## config.mk

```make
export PLATFORM = asap7
export DESIGN_NAME = mc_ctrl_fsm
export DESIGN_NICKNAME = d
export VERILOG_FILES = /design/src/rtl/mc_ctrl_pkg.sv /design/src/rtl/mem_wait_timer.sv /design/src/rtl/mc_ctrl_fsm.sv
export SDC_FILE = /design/constraint.sdc
export NUM_CORES = 1
export LEC_CHECK = 0
export BUFFER_PORTS_ARGS = -buffer_cell BUFx2_ASAP7_75t_R
export CORE_MARGIN = 1.2
export CORE_UTILIZATION = 56
export CORNER = BC
export CTS_BUF_LIST = BUFx16f_ASAP7_75t_R
export CTS_CLUSTER_SIZE = 25
export DETAILED_ROUTE_END_ITERATION = 8
export PLACE_DENSITY = 0.95
export SYNTH_ARGS = -nofsm -noshare
export SYNTH_HDL_FRONTEND = slang
export SYNTH_SLANG_ARGS = --single-unit
```

## constraint.sdc

```tcl
# times in ps, capacitances in fF
create_clock -name clk -period 350 [get_ports clk]
set_input_delay 70 -clock clk [delete_from_list [all_inputs] [get_ports clk]]
set_output_delay 70 -clock clk [all_outputs]
set_load 2 [all_outputs]
```

## src/rtl/mc_ctrl_pkg.sv

```systemverilog
// Shared encodings for the multi-cycle MIPS control sequencer.
// States, opcodes, datapath select codes and the control bundle.
package mc_ctrl_pkg;

   typedef enum logic [3:0] {
      S_FETCH   = 4'd0,
      S_DECODE  = 4'd1,
      S_MEMADR  = 4'd2,
      S_MEMRD   = 4'd3,
      S_MEMWB   = 4'd4,
      S_MEMWR   = 4'd5,
      S_EXEC    = 4'd6,
      S_ALUWB   = 4'd7,
      S_BRANCH  = 4'd8,
      S_JUMP    = 4'd9,
      S_JALS    = 4'd10,
      S_ILLEGAL = 4'd11
   } state_e;

   localparam logic [5:0] OP_R   = 6'b000000;
   localparam logic [5:0] OP_LW  = 6'b100011;
   localparam logic [5:0] OP_SW  = 6'b101011;
   localparam logic [5:0] OP_BEQ = 6'b000100;
   localparam logic [5:0] OP_J   = 6'b000010;
   localparam logic [5:0] OP_JAL = 6'b000011;

   localparam logic [1:0] SRCB_REG   = 2'b00;
   localparam logic [1:0] SRCB_FOUR  = 2'b01;
   localparam logic [1:0] SRCB_IMM   = 2'b10;
   localparam logic [1:0] SRCB_IMMSH = 2'b11;

   localparam logic [1:0] ALUOP_ADD   = 2'b00;
   localparam logic [1:0] ALUOP_SUB   = 2'b01;
   localparam logic [1:0] ALUOP_FUNCT = 2'b10;

   localparam logic [1:0] PCSRC_ALU    = 2'b00;
   localparam logic [1:0] PCSRC_ALUOUT = 2'b01;
   localparam logic [1:0] PCSRC_JUMP   = 2'b10;

   typedef struct packed {
      logic       pc_write;
      logic       pc_write_cond;
      logic       iord;
      logic       mem_read;
      logic       mem_write;
      logic       ir_write;
      logic       reg_dst;
      logic       memto_reg;
      logic       reg_write;
      logic       alu_src_a;
      logic       jal;
      logic [1:0] alu_src_b;
      logic [1:0] alu_op;
      logic [1:0] pc_source;
      logic       illegal_op;
   } ctrl_t;

   localparam ctrl_t CTRL_IDLE = '0;

   // States that wait on the memory handshake and run the timer.
   function automatic logic is_wait_state(input state_e s);
      return (s == S_FETCH) || (s == S_MEMRD) || (s == S_MEMWR);
   endfunction

endpackage

```

## src/rtl/mem_wait_timer.sv

```systemverilog
// Bounded wait counter for memory handshakes.
// expired_o flags the TIMEOUT-th consecutive counted cycle.
module mem_wait_timer #(
   parameter int unsigned TIMEOUT = 15
) (
   input  logic clk_i,
   input  logic rst_i,
   input  logic clr_i,
   input  logic en_i,
   output logic expired_o
);

   localparam logic [7:0] LAST = 8'(TIMEOUT - 1);

   logic [7:0] cnt_q;
   logic [7:0] cnt_d;

   // Clear has priority; otherwise count each enabled cycle.
   always_comb begin
      cnt_d = cnt_q;
      if (clr_i) begin
         cnt_d = '0;
      end else if (en_i) begin
         cnt_d = cnt_q + 8'd1;
      end
   end

   // Counter register.
   always_ff @(posedge clk_i or posedge rst_i) begin
      if (rst_i) begin
         cnt_q <= '0;
      end else begin
         cnt_q <= cnt_d;
      end
   end

   assign expired_o = en_i && (cnt_q == LAST);

endmodule

```

## src/rtl/mc_ctrl_fsm.sv

```systemverilog
// Moore sequencer stepping the shared MIPS datapath one phase per clock.
// Optional MC_CTRL_PERF_EN adds cycle_count / instr_count ports.
module mc_ctrl_fsm #(
   parameter int unsigned TIMEOUT = 15
) (
   input  logic        clk,
   input  logic        reset,
   input  logic [5:0]  opcode,
   input  logic        zero,
   input  logic        mem_ready,
   output logic        PCWrite,
   output logic        PCWriteCond,
   output logic        IorD,
   output logic        MemRead,
   output logic        MemWrite,
   output logic        IRWrite,
   output logic        RegDst,
   output logic        MemtoReg,
   output logic        RegWrite,
   output logic        ALUSrcA,
   output logic        Jal,
   output logic [1:0]  ALUSrcB,
   output logic [1:0]  AluOP,
   output logic [1:0]  PCSource,
   output logic [3:0]  state,
   output logic        illegal_op,
   output logic        mem_err
`ifdef MC_CTRL_PERF_EN
   ,
   output logic [31:0] cycle_count,
   output logic [31:0] instr_count
`endif
);

   import mc_ctrl_pkg::*;

   state_e state_q;
   state_e state_d;
   ctrl_t  c;
   logic   tmr_en;
   logic   tmr_clr;
   logic   tmr_exp;

   // The zero flag is consumed by the datapath, not here.
   logic unused_zero;
   assign unused_zero = zero;

   // Timer counts stalled cycles; any exit or non-wait state clears it.
   assign tmr_en  = is_wait_state(state_q) && !mem_ready;
   assign tmr_clr = !tmr_en || tmr_exp;

   mem_wait_timer #(
      .TIMEOUT(TIMEOUT)
   ) u_timer (
      .clk_i    (clk),
      .rst_i    (reset),
      .clr_i    (tmr_clr),
      .en_i     (tmr_en),
      .expired_o(tmr_exp)
   );

   // State register.
   always_ff @(posedge clk or posedge reset) begin
      if (reset) begin
         state_q <= S_FETCH;
      end else begin
         state_q <= state_d;
      end
   end

   // Next-state and per-state control decode.
   always_comb begin
      state_d = state_q;
      c       = CTRL_IDLE;
      unique case (state_q)
         S_FETCH: begin
            c.mem_read  = 1'b1;
            c.alu_src_b = SRCB_FOUR;
            c.alu_op    = ALUOP_ADD;
            c.pc_source = PCSRC_ALU;
            if (mem_ready) begin
               c.ir_write = 1'b1;
               c.pc_write = 1'b1;
               state_d    = S_DECODE;
            end
         end
         S_DECODE: begin
            c.alu_src_b = SRCB_IMMSH;
            c.alu_op    = ALUOP_ADD;
            unique case (opcode)
               OP_R:         state_d = S_EXEC;
               OP_LW, OP_SW: state_d = S_MEMADR;
               OP_BEQ:       state_d = S_BRANCH;
               OP_J:         state_d = S_JUMP;
               OP_JAL:       state_d = S_JALS;
               default:      state_d = S_ILLEGAL;
            endcase
         end
         S_MEMADR: begin
            c.alu_src_a = 1'b1;
            c.alu_src_b = SRCB_IMM;
            c.alu_op    = ALUOP_ADD;
            if (opcode == OP_LW) begin
               state_d = S_MEMRD;
            end else if (opcode == OP_SW) begin
               state_d = S_MEMWR;
            end else begin
               state_d = S_FETCH;
            end
         end
         S_MEMRD: begin
            c.mem_read = 1'b1;
            c.iord     = 1'b1;
            if (mem_ready) begin
               state_d = S_MEMWB;
            end else if (tmr_exp) begin
               state_d = S_FETCH;
            end
         end
         S_MEMWB: begin
            c.memto_reg = 1'b1;
            c.reg_write = 1'b1;
            state_d     = S_FETCH;
         end
         S_MEMWR: begin
            c.mem_write = 1'b1;
            c.iord      = 1'b1;
            if (mem_ready || tmr_exp) begin
               state_d = S_FETCH;
            end
         end
         S_EXEC: begin
            c.alu_src_a = 1'b1;
            c.alu_src_b = SRCB_REG;
            c.alu_op    = ALUOP_FUNCT;
            state_d     = S_ALUWB;
         end
         S_ALUWB: begin
            c.reg_dst   = 1'b1;
            c.reg_write = 1'b1;
            state_d     = S_FETCH;
         end
         S_BRANCH: begin
            c.alu_src_a     = 1'b1;
            c.alu_src_b     = SRCB_REG;
            c.alu_op        = ALUOP_SUB;
            c.pc_write_cond = 1'b1;
            c.pc_source     = PCSRC_ALUOUT;
            state_d         = S_FETCH;
         end
         S_JUMP: begin
            c.pc_write  = 1'b1;
            c.pc_source = PCSRC_JUMP;
            state_d     = S_FETCH;
         end
         S_JALS: begin
            c.pc_write  = 1'b1;
            c.pc_source = PCSRC_JUMP;
            c.reg_write = 1'b1;
            c.jal       = 1'b1;
            state_d     = S_FETCH;
         end
         S_ILLEGAL: begin
            c.illegal_op = 1'b1;
            state_d      = S_FETCH;
         end
         default: begin
            state_d = S_FETCH;
         end
      endcase
   end

   // Enables are held low for the whole reset window.
   assign PCWrite     = c.pc_write      && !reset;
   assign PCWriteCond = c.pc_write_cond && !reset;
   assign MemRead     = c.mem_read      && !reset;
   assign MemWrite    = c.mem_write     && !reset;
   assign IRWrite     = c.ir_write      && !reset;
   assign RegWrite    = c.reg_write     && !reset;
   assign illegal_op  = c.illegal_op    && !reset;
   assign mem_err     = tmr_exp         && !reset;
   assign IorD        = c.iord;
   assign RegDst      = c.reg_dst;
   assign MemtoReg    = c.memto_reg;
   assign ALUSrcA     = c.alu_src_a;
   assign Jal         = c.jal;
   assign ALUSrcB     = c.alu_src_b;
   assign AluOP       = c.alu_op;
   assign PCSource    = c.pc_source;
   assign state       = state_q;

`ifdef MC_CTRL_PERF_EN
   logic [31:0] cyc_q;
   logic [31:0] ins_q;

   // Free-running cycle and completed-fetch counters.
   always_ff @(posedge clk or posedge reset) begin
      if (reset) begin
         cyc_q <= '0;
         ins_q <= '0;
      end else begin
         cyc_q <= cyc_q + 32'd1;
         if (state_q == S_FETCH && mem_ready) begin
            ins_q <= ins_q + 32'd1;
         end
      end
   end

   assign cycle_count = cyc_q;
   assign instr_count = ins_q;
`endif

endmodule

```

---- Word-level counts from Yosys, hierarchy flattened ----
Cells that the tools add are included.
operators by class
  add/subtract/negate cells ............... 1
  $mul .................................... 0
  div/mod/pow operators ................... 0
  order comparisons ....................... 0
  equality and inequality tests ........... 20
  shifts and indexed selects .............. 0
  muxes and demuxes ....................... 25
  bitwise gates (word level) .............. 0
  reductions and logical operators ........ 27
operator list
  kind                                            count
  case mux 4 bit (5 select lines)                 2
  case mux 4 bit (6 select lines)                 1
  2-to-1 mux 4 bit                                5
  == test 4 x 3 -> 1 bit (second input constant)  4
  == test 4 bit (second input constant)           4
  2-to-1 mux 8 bit                                2
  == test 6 x 2 -> 1 bit (second input constant)  2
  == test 6 bit (second input constant)           2
  2-to-1 mux 1 bit                                12
  logical AND 1 bit                               10
  adder 8 x 1 -> 8 bit (second input constant)    1
  == test 4 x 2 -> 1 bit (second input constant)  2
  == test 8 x 4 -> 1 bit (second input constant)  1
  OR reduction 2 bit                              4
  == test 6 x 3 -> 1 bit (second input constant)  1
  zero test 6 bit                                 1
  OR reduction 3 bit                              2
  == test 4 x 1 -> 1 bit (second input constant)  1
  zero test 4 bit                                 1
  logical OR 1 bit                                4
  case mux 2 bit (2 select lines)                 1
  zero test 1 bit                                 3
  2-to-1 mux 3 bit                                1
  != test 3 bit (second input constant)           1
  other kinds (5)                                 5
storage, ports and cells
  flip-flop bits (word level) ............. 12
  bits in latches ......................... 0
  bits in writable memories ............... 0
  memory bits (read-only) ................. 0
  input bits .............................. 10
  output and inout port bits .............. 23
  word-level logic and storage cells ...... 75
  memories ................................ 0

---- Depth between registers and ports, before layout ----
Gate-level depths: netlist of run 1.
  word-level depth ........................ 8
  gate-level depth with buffers ........... 6
  mapped depth without buffers ............ 5

---- By module ----
Synthesis of run 1 repeated with hierarchy kept, for this count alone.
unflattened totals
  cells, all modules ...................... 127
  area total of the unflattened synthesis .. 15.557 um2
modules (own cells, without submodules)
  module          instances  cells an instance  area each (um2)  sequential area each (um2)
  mc_ctrl_fsm     1          86                 9.360            1.516
  mem_wait_timer  1          41                 6.196            3.033

---- Worst setup path after synthesis of run 1 ----
No wires, ideal clock.
  path kind ............................... input -> output
  from .................................... input reset
  to ...................................... output PCWrite
  data arrival time ....................... 164.2 ps
  data required time ...................... 280.0 ps
  slack ................................... 115.8 ps
  cell stages on the path ................. 3
  path buffers ............................ 0
  cell sequence ........................... INVx1 -> AND5x1 -> AO21x1
on the way
  cells in the longest elaborated chain, start to end .. 2
ends and longest elaborated chain
  item                              RTL line            RTL
  start, declared                   mc_ctrl_fsm.sv:7    input logic reset,
  zero test 1 bit (no source line)  n/a
  logical AND 1 bit                 mc_ctrl_fsm.sv:174  assign PCWrite = c.pc_write && !reset;
  end, declared                     mc_ctrl_fsm.sv:11   output logic PCWrite,
No other way between the ends.

---- Final worst setup path of run 1 ----
  from .................................... register state_q[0], in the netlist state[0]
  to ...................................... output mem_err
on the way
  cells in the longest elaborated chain, start to end .. 6
  elaborated cells on any way between the ends .. 8
  classes of those cells .................. eq/ne (2); reduce/logical (6)
ends and longest elaborated chain
  item                                                       RTL line              RTL
  start, declared                                            mc_ctrl_fsm.sv:37     state_e state_q;
  start signal, assigned                                     mc_ctrl_fsm.sv:67     state_q <= state_d;
  == test 4 x 2 -> 1 bit or zero test 4 bit (tied branches)  mc_ctrl_pkg.sv:62     return (s == S_FETCH) || (s == S_MEMRD) || (s == S_MEMWR);
  logical OR 1 bit                                           mc_ctrl_pkg.sv:62
  logical OR 1 bit *                                         mc_ctrl_pkg.sv:62
  logical AND 1 bit *                                        mc_ctrl_fsm.sv:49     assign tmr_en = is_wait_state(state_q) && !mem_ready;
  logical AND 1 bit *                                        mem_wait_timer.sv:37  assign expired_o = en_i && (cnt_q == LAST);
  logical AND 1 bit *                                        mc_ctrl_fsm.sv:181    assign mem_err = tmr_exp && !reset;
  end, declared                                              mc_ctrl_fsm.sv:27     output logic mem_err
Mark *: on every way between the ends. The rest lies on a longest branch, timed or not.

==> flow_metrics.tcl, run 1 <==
set metrics [dict create \
    vias_per_cell 6.39 \
    clk_latency_ps 27 \
    grt.m2_usage_pct 13.2 \
    cts_setup_buffers 0 \
    area_delta_synth_final_pct 31.3 \
    setup_viol 0 \
    die_h_um 7.44 \
    cts_hold_buf 0 \
    ios 33 \
    syn_area_um2 14.2 \
    async_flop_share_pct 100 \
    grt_pass1_wl_um 530 \
    crit_required_ps 280 \
    finalHoldWorstSlack_ps 51.7 \
    coreArea_um2 24.1 \
    drtIter0Drc 29 \
    fmax_mhz 3460 \
    yosys_warnings 1 \
    fin_crit_sh_pct 82.7 \
    max_cap_violations 0 \
    rsz0062_at_grt "false" \
    finalHoldViolations 0 \
    multiInputGateArea_um2 8.68 \
    cp_cell_sequence "INVx1 -> AOI21x1 -> OR2x2 -> INVx1 -> AND3x1 -> BUFx2" \
    drt_wl_total_um 302 \
    cp_top_family "flip-flops" \
    crit_slowest_cell "DFFASRHQNx1" \
    ys_seq_area_share_pct 32.0 \
    crit_fanout 12 \
    irDropWorstVdd_mv 10.4 \
    dp_hpwl_um 249 \
    dieArea_um2 55.3 \
    busiest_layer "M3" \
    critPathCaptureType "primary output" \
    m3_usage_pct 15.8 \
    initial_core_util_pct 58.8 \
    fin_skew_ps 0.974 \
    nets 166 \
    fill_cells 124 \
    cts_resized 0 \
    slowest_delay_ps 67 \
    port_buffers 31 \
    seq_area_um2 4.55 \
    num_vias 1220 \
    cts_tree "done" \
    maxSlewHeadroom_pct 68.8 \
    fin_tns_setup_ps 0 \
    die_x_um 7.44 \
    m4_usage_pct 3.69 \
    finalCoreUtilization_pct 77.2 \
    cpMostUsedCell "INVx1" \
    p_leak_nw 11.0 \
    ant_nets 0 \
    layout_commonest_cell "BUFx2" \
    grt_overflow 0 \
    cts_max_level 1 \
    worst-slew-pin-transition_ps 99.9 \
    critPathLaunchType "flop" \
    outcome "complete, no violations" \
    layout_common_cells "BUFx2, AND3x1, AND2x2, DFFASRHQNx1, TIEHIx1" \
    path_clk_slew_ps 6 \
    numCtsBuffers 3 \
    drc 0 \
    cts.sinks 12 \
    synthCells 113 \
    powerDensity_nw_per_um2 22400 \
    wl_per_cell_um 1.58 \
    grt_start_max_net_pins 18 \
    avgSynthCellArea_um2 0.126 \
    path_buf_inv 3 \
    hp-class "flop to flop" \
    rows 18 \
    cts_max_path_buffers 2 \
    final_max_slew_viol_count 0 \
    first_pass_iters 2 \
    drive_gt1_share_pct 47.1 \
    synth_seq_cells 12 \
    grt_pass1_vias 1200 \
    synth-main-ff-cell "DFFASRHQNx1" \
    track_usage_pct 7.08 \
    crit_arrival_ps 219 \
    path_class "flop to primary output" \
    diodes 0 \
    cts_root_buffer "BUFx16f" \
    period_minus_slack_ps 289 \
    synthDistinctLibCells 34 \
    gp_congestion 0.500 \
]
## flip-flops by register name, indices dropped and copies added, names as in the netlist
register / cells
state: 4
u_timer.cnt_q: 8
## tightest hold or removal path, stage by stage (launching register included)
cell	delay [ps]
DFFASRHQNx1	43
NAND2x1	8
AND3x1	12
## Yosys cell counts (2+ instances only)
cell type     n  area share [%]
AND4x1        4             2.9
NAND2x1       6             3.7
OR4x1         4             2.9
NOR2x1        4             2.5
INVx2         3             1.2
XOR2x2        4             4.5
OR2x2         3             1.8
OA211x2       2             1.6
AND2x2       13             8.0
AO221x1       2             2.1
DFFASRHQNx1  12              32
AND3x1       19              12
AO21x1        4             2.5
BUFx2         3             1.5
OA21x2        3             2.2
INVx1         9             2.8
## where the power goes
part | switching (W) | total [W] | leakage [nW] | internal (W)
clock network | 0.0000247 | 0.000104 | 1.01 | 0.0000789
logic | 0.000109 | 0.000230 | 8.73 | 0.000121
registers | 0.0000315 | 0.0000839 | 1.24 | 0.0000524
## cell type report
cell class	instances	area share [%]
clock buffer	3	5.16
multi-input combinational	84	46.5
timing repair buffer	31	12.1
tie	12	2.81
tap	36	5.63
inverter	12	3.05
clock inverter	1	0.313
sequential	12	24.4
## kinds of logic (layout without fill, tap and decap cells)
| group | Yosys count | count (layout) | synth area share, % |
|---|---|---|---|
| AND/OR/NAND/NOR | 63 | 63 | 41.9 |
| AO/OA/AOI/OAI | 16 | 16 | 13.6 |
| buffers and inverters | 16 | 47 | 6.57 |
| flip-flops | 12 | 12 | 32.0 |
| XOR/XNOR | 5 | 5 | 5.65 |
| other | 1 | 12 | 0.308 |
## metal layers
metal,routed length [um],vias to the layer above
M1,-,465
M2,91,631
M3,164,98
M4,34,26
M5,12,0
M6,0,0
M7,0,-
## metrics by stage
step                power, W  setup slack (ps)  cell area [um2]  instances
floorplan           0.000267               116             14.7        124
global placement    0.000309              88.8             17.6        187
detailed placement  0.000314              88.0             17.6        187
CTS                 0.000417              61.8             18.6        191
global route        0.000432              52.6             18.6        191
finish              0.000417              60.7             18.6        191
## path summary, 6_finish.rpt
check	from	to	slack, ps	depth (start not counted)
max in group asynchronous	reset	u_timer.cnt_q[4]$_DFF_PP0_	266	2
worst min register to register	u_timer.cnt_q[6]$_DFF_PP0_	u_timer.cnt_q[6]$_DFF_PP0_	52	2
worst max-delay path	state[0]$_DFFE_PP0P_	mem_err	61	6
worst max register to register	state[0]$_DFFE_PP0P_	u_timer.cnt_q[4]$_DFF_PP0_	146	5
min in group asynchronous	reset	u_timer.cnt_q[0]$_DFF_PP0_	66	2
worst min-delay path	u_timer.cnt_q[6]$_DFF_PP0_	u_timer.cnt_q[6]$_DFF_PP0_	52	2
Note: power is estimated with default switching activity, not from simulation.
==> inputs of run 2 (changes only) <==
CORE_UTILIZATION = 47   (was 56)
PLACE_DENSITY = 0.88   (was 0.95)
clock period = 240 ps   (was 350 ps; I/O delays follow)
==> flow_metrics.tcl, run 2 (synthesis gave the netlist of run 1 again) <==
set metrics [dict create \
    area_delta_synth_final_pct 36.1 \
    r2r_end "u_timer.cnt_q[7]$_DFF_PP0_" \
    crit_arrival_ps 187 \
    drt_wl_total_um 319 \
    cts_tree "done" \
    combPwrFrac_pct 61.7 \
    finalCoreUtilization_pct 69.1 \
    vias_per_cell 6.49 \
    grt_pass1_vias 1185 \
    die_h_um 7.90 \
    setup_viol 0 \
    dp_cells 194 \
    track_usage_pct 6.45 \
    crit_required_ps 192 \
    drc 0 \
    crit_fanout 10 \
    fin_tns_setup_ps 0 \
    routed-wl-m4_um 26 \
    outcome "complete, no violations" \
    cts.sinks 12 \
    cts_max_path_buffers 2 \
    power.switching_w 0.000248 \
    nets 173 \
    reg2reg_slack_ps 42 \
    path_clk_slew_ps 6 \
    powerDensity_nw_per_um2 32900 \
    regMostFlops "u_timer.cnt_q" \
    diodes 0 \
    max_cap_violations 0 \
    layout_commonest_cell "BUFx2" \
    rows 19 \
    p_leak_nw 11.7 \
    dp_hpwl_um 247 \
    critPathCaptureType "primary output" \
    irDropWorstVdd_mv 20.6 \
    cts_root_buffer "BUFx16f" \
    finalHoldViolations 0 \
    numCtsBuffers 3 \
    drive_gt1_share_pct 49.1 \
    largest_register_ffs 8 \
    rsz0062_at_grt "false" \
    final_max_slew_viol_count 0 \
    ant_nets 0 \
    power.share.clock_pct 23.1 \
    path_class "flop to primary output" \
    coreArea_um2 28.0 \
    period_minus_slack_ps 235 \
    initial_core_util_pct 50.8 \
    critPathLaunchType "flop" \
    wl_m3_um 170 \
    dieArea_um2 62.3 \
    ff2ff_path_depth 5 \
    port_buffers 31 \
    postPlaceCellArea_um2 18.1 \
    maxSlewHeadroom_pct 86.3 \
    grt_overflow 0 \
    layout_common_cells "BUFx2, AND3x1, AND2x2, DFFASRHQNx1, TIEHIx1" \
    r2r-start "u_timer.cnt_q[0]$_DFF_PP0_" \
    final_cells 199 \
    ios 33 \
    fmax_mhz 4250 \
    grt_start_max_net_pins 16 \
    p_int_w 0.000387 \
    hp-class "input port to async pin" \
    cts_max_level 1 \
    num_vias 1291 \
    wl_per_cell_um 1.60 \
    fin_area_um2 19.3 \
    first_pass_iters 2 \
    finalHoldWorstSlack_ps 44.7 \
    gp_congestion 0.485 \
    power_frac_seq_pct 15.2 \
    clk_latency_ps 27 \
    die_x_um 7.90 \
    fin_crit_sh_pct 98.0 \
    grt_pass1_wl_um 514 \
    worst-slew-pin-transition_ps 43.8 \
    drt-m2-wl_um 100 \
    fin_skew_ps 1.08 \
    cts_hold_buf 0 \
    switching_share_pct 39.0 \
    drtIter0Drc 42 \
]
==> run 2: changes by cell type in the layout (fill, tap and decap cells not counted), sizes merged <==
cell / before / now
BUF: 34 / 41
INV: 13 / 12
==> run 2: stage by stage <==
stage / setup slack [ps] / power (W)
after floorplan: 44.1 / 0.000389
after global placement: 25.7 / 0.000468
after detailed placement: 23.5 / 0.000475
after CTS: 0.784 / 0.000627
after global routing: 0.426 / 0.000657
final: 4.75 / 0.000635
==> run 2: cell type report <==
| cell class | instances | area (um2) |
|---|---|---|
| Clock buffer | 3 | 0.962 |
| Fill cell | 140 | 8.65 |
| Inverter | 12 | 0.583 |
| Multi-Input combinational cell | 84 | 8.68 |
| Sequential cell | 12 | 4.55 |
| Tap cell | 38 | 1.11 |
| Tie cell | 12 | 0.525 |
| Timing Repair Buffer | 38 | 2.93 |
==> run 2: critical path, cell delays in order, from the launching register on <==
cell and delay (ps):
DFFASRHQNx1 51, BUFx6f 22, BUFx3 15, XOR2x2 22
OR4x1 27, INVx1 6, BUFx2 15
==> run 2: worst max-delay path by stage <==
stage / from / endpoint / slack [ps] / cells after the start
detailed placement: state[2]$_DFFE_PP0P_ / mem_err / 24 / 6
finish: state[1]$_DFFE_PP0P_ / MemRead / 5 / 6
global route: state[1]$_DFFE_PP0P_ / mem_err / 0.4 / 6
global placement: state[2]$_DFFE_PP0P_ / mem_err / 26 / 6
CTS: state[1]$_DFFE_PP0P_ / RegWrite / 0.8 / 7
floorplan: state[1]$_DFFE_PP0P_ / RegWrite / 44 / 5
==> run 2: power by group through the flow <==
stage | logic, W | clock network [W] | registers, W
floorplan | 0.000293 | 0 | 0.0000963
global placement | 0.000370 | 0 | 0.0000981
detailed placement | 0.000376 | 0 | 0.0000988
CTS | 0.000384 | 0.000147 | 0.0000958
global route | 0.000410 | 0.000150 | 0.0000980
finish | 0.000392 | 0.000146 | 0.0000968
==> run 2: routing by layer <==
metal	GRT usage, %	share of wire, %	up-vias
M1	-	-	478
M7	0	0	-
M6	0	0	0
M2	12.6	31	703
M3	14.8	53	81
M4	1.23	8.2	29
M5	2.45	6.9	0
==> run 2: timing repair <==
action	CTS	global route
pin swaps	0	1
gates resized for setup	0	2
gates cloned	0	0
setup endpoints to repair	1	2
setup buffers	1	1
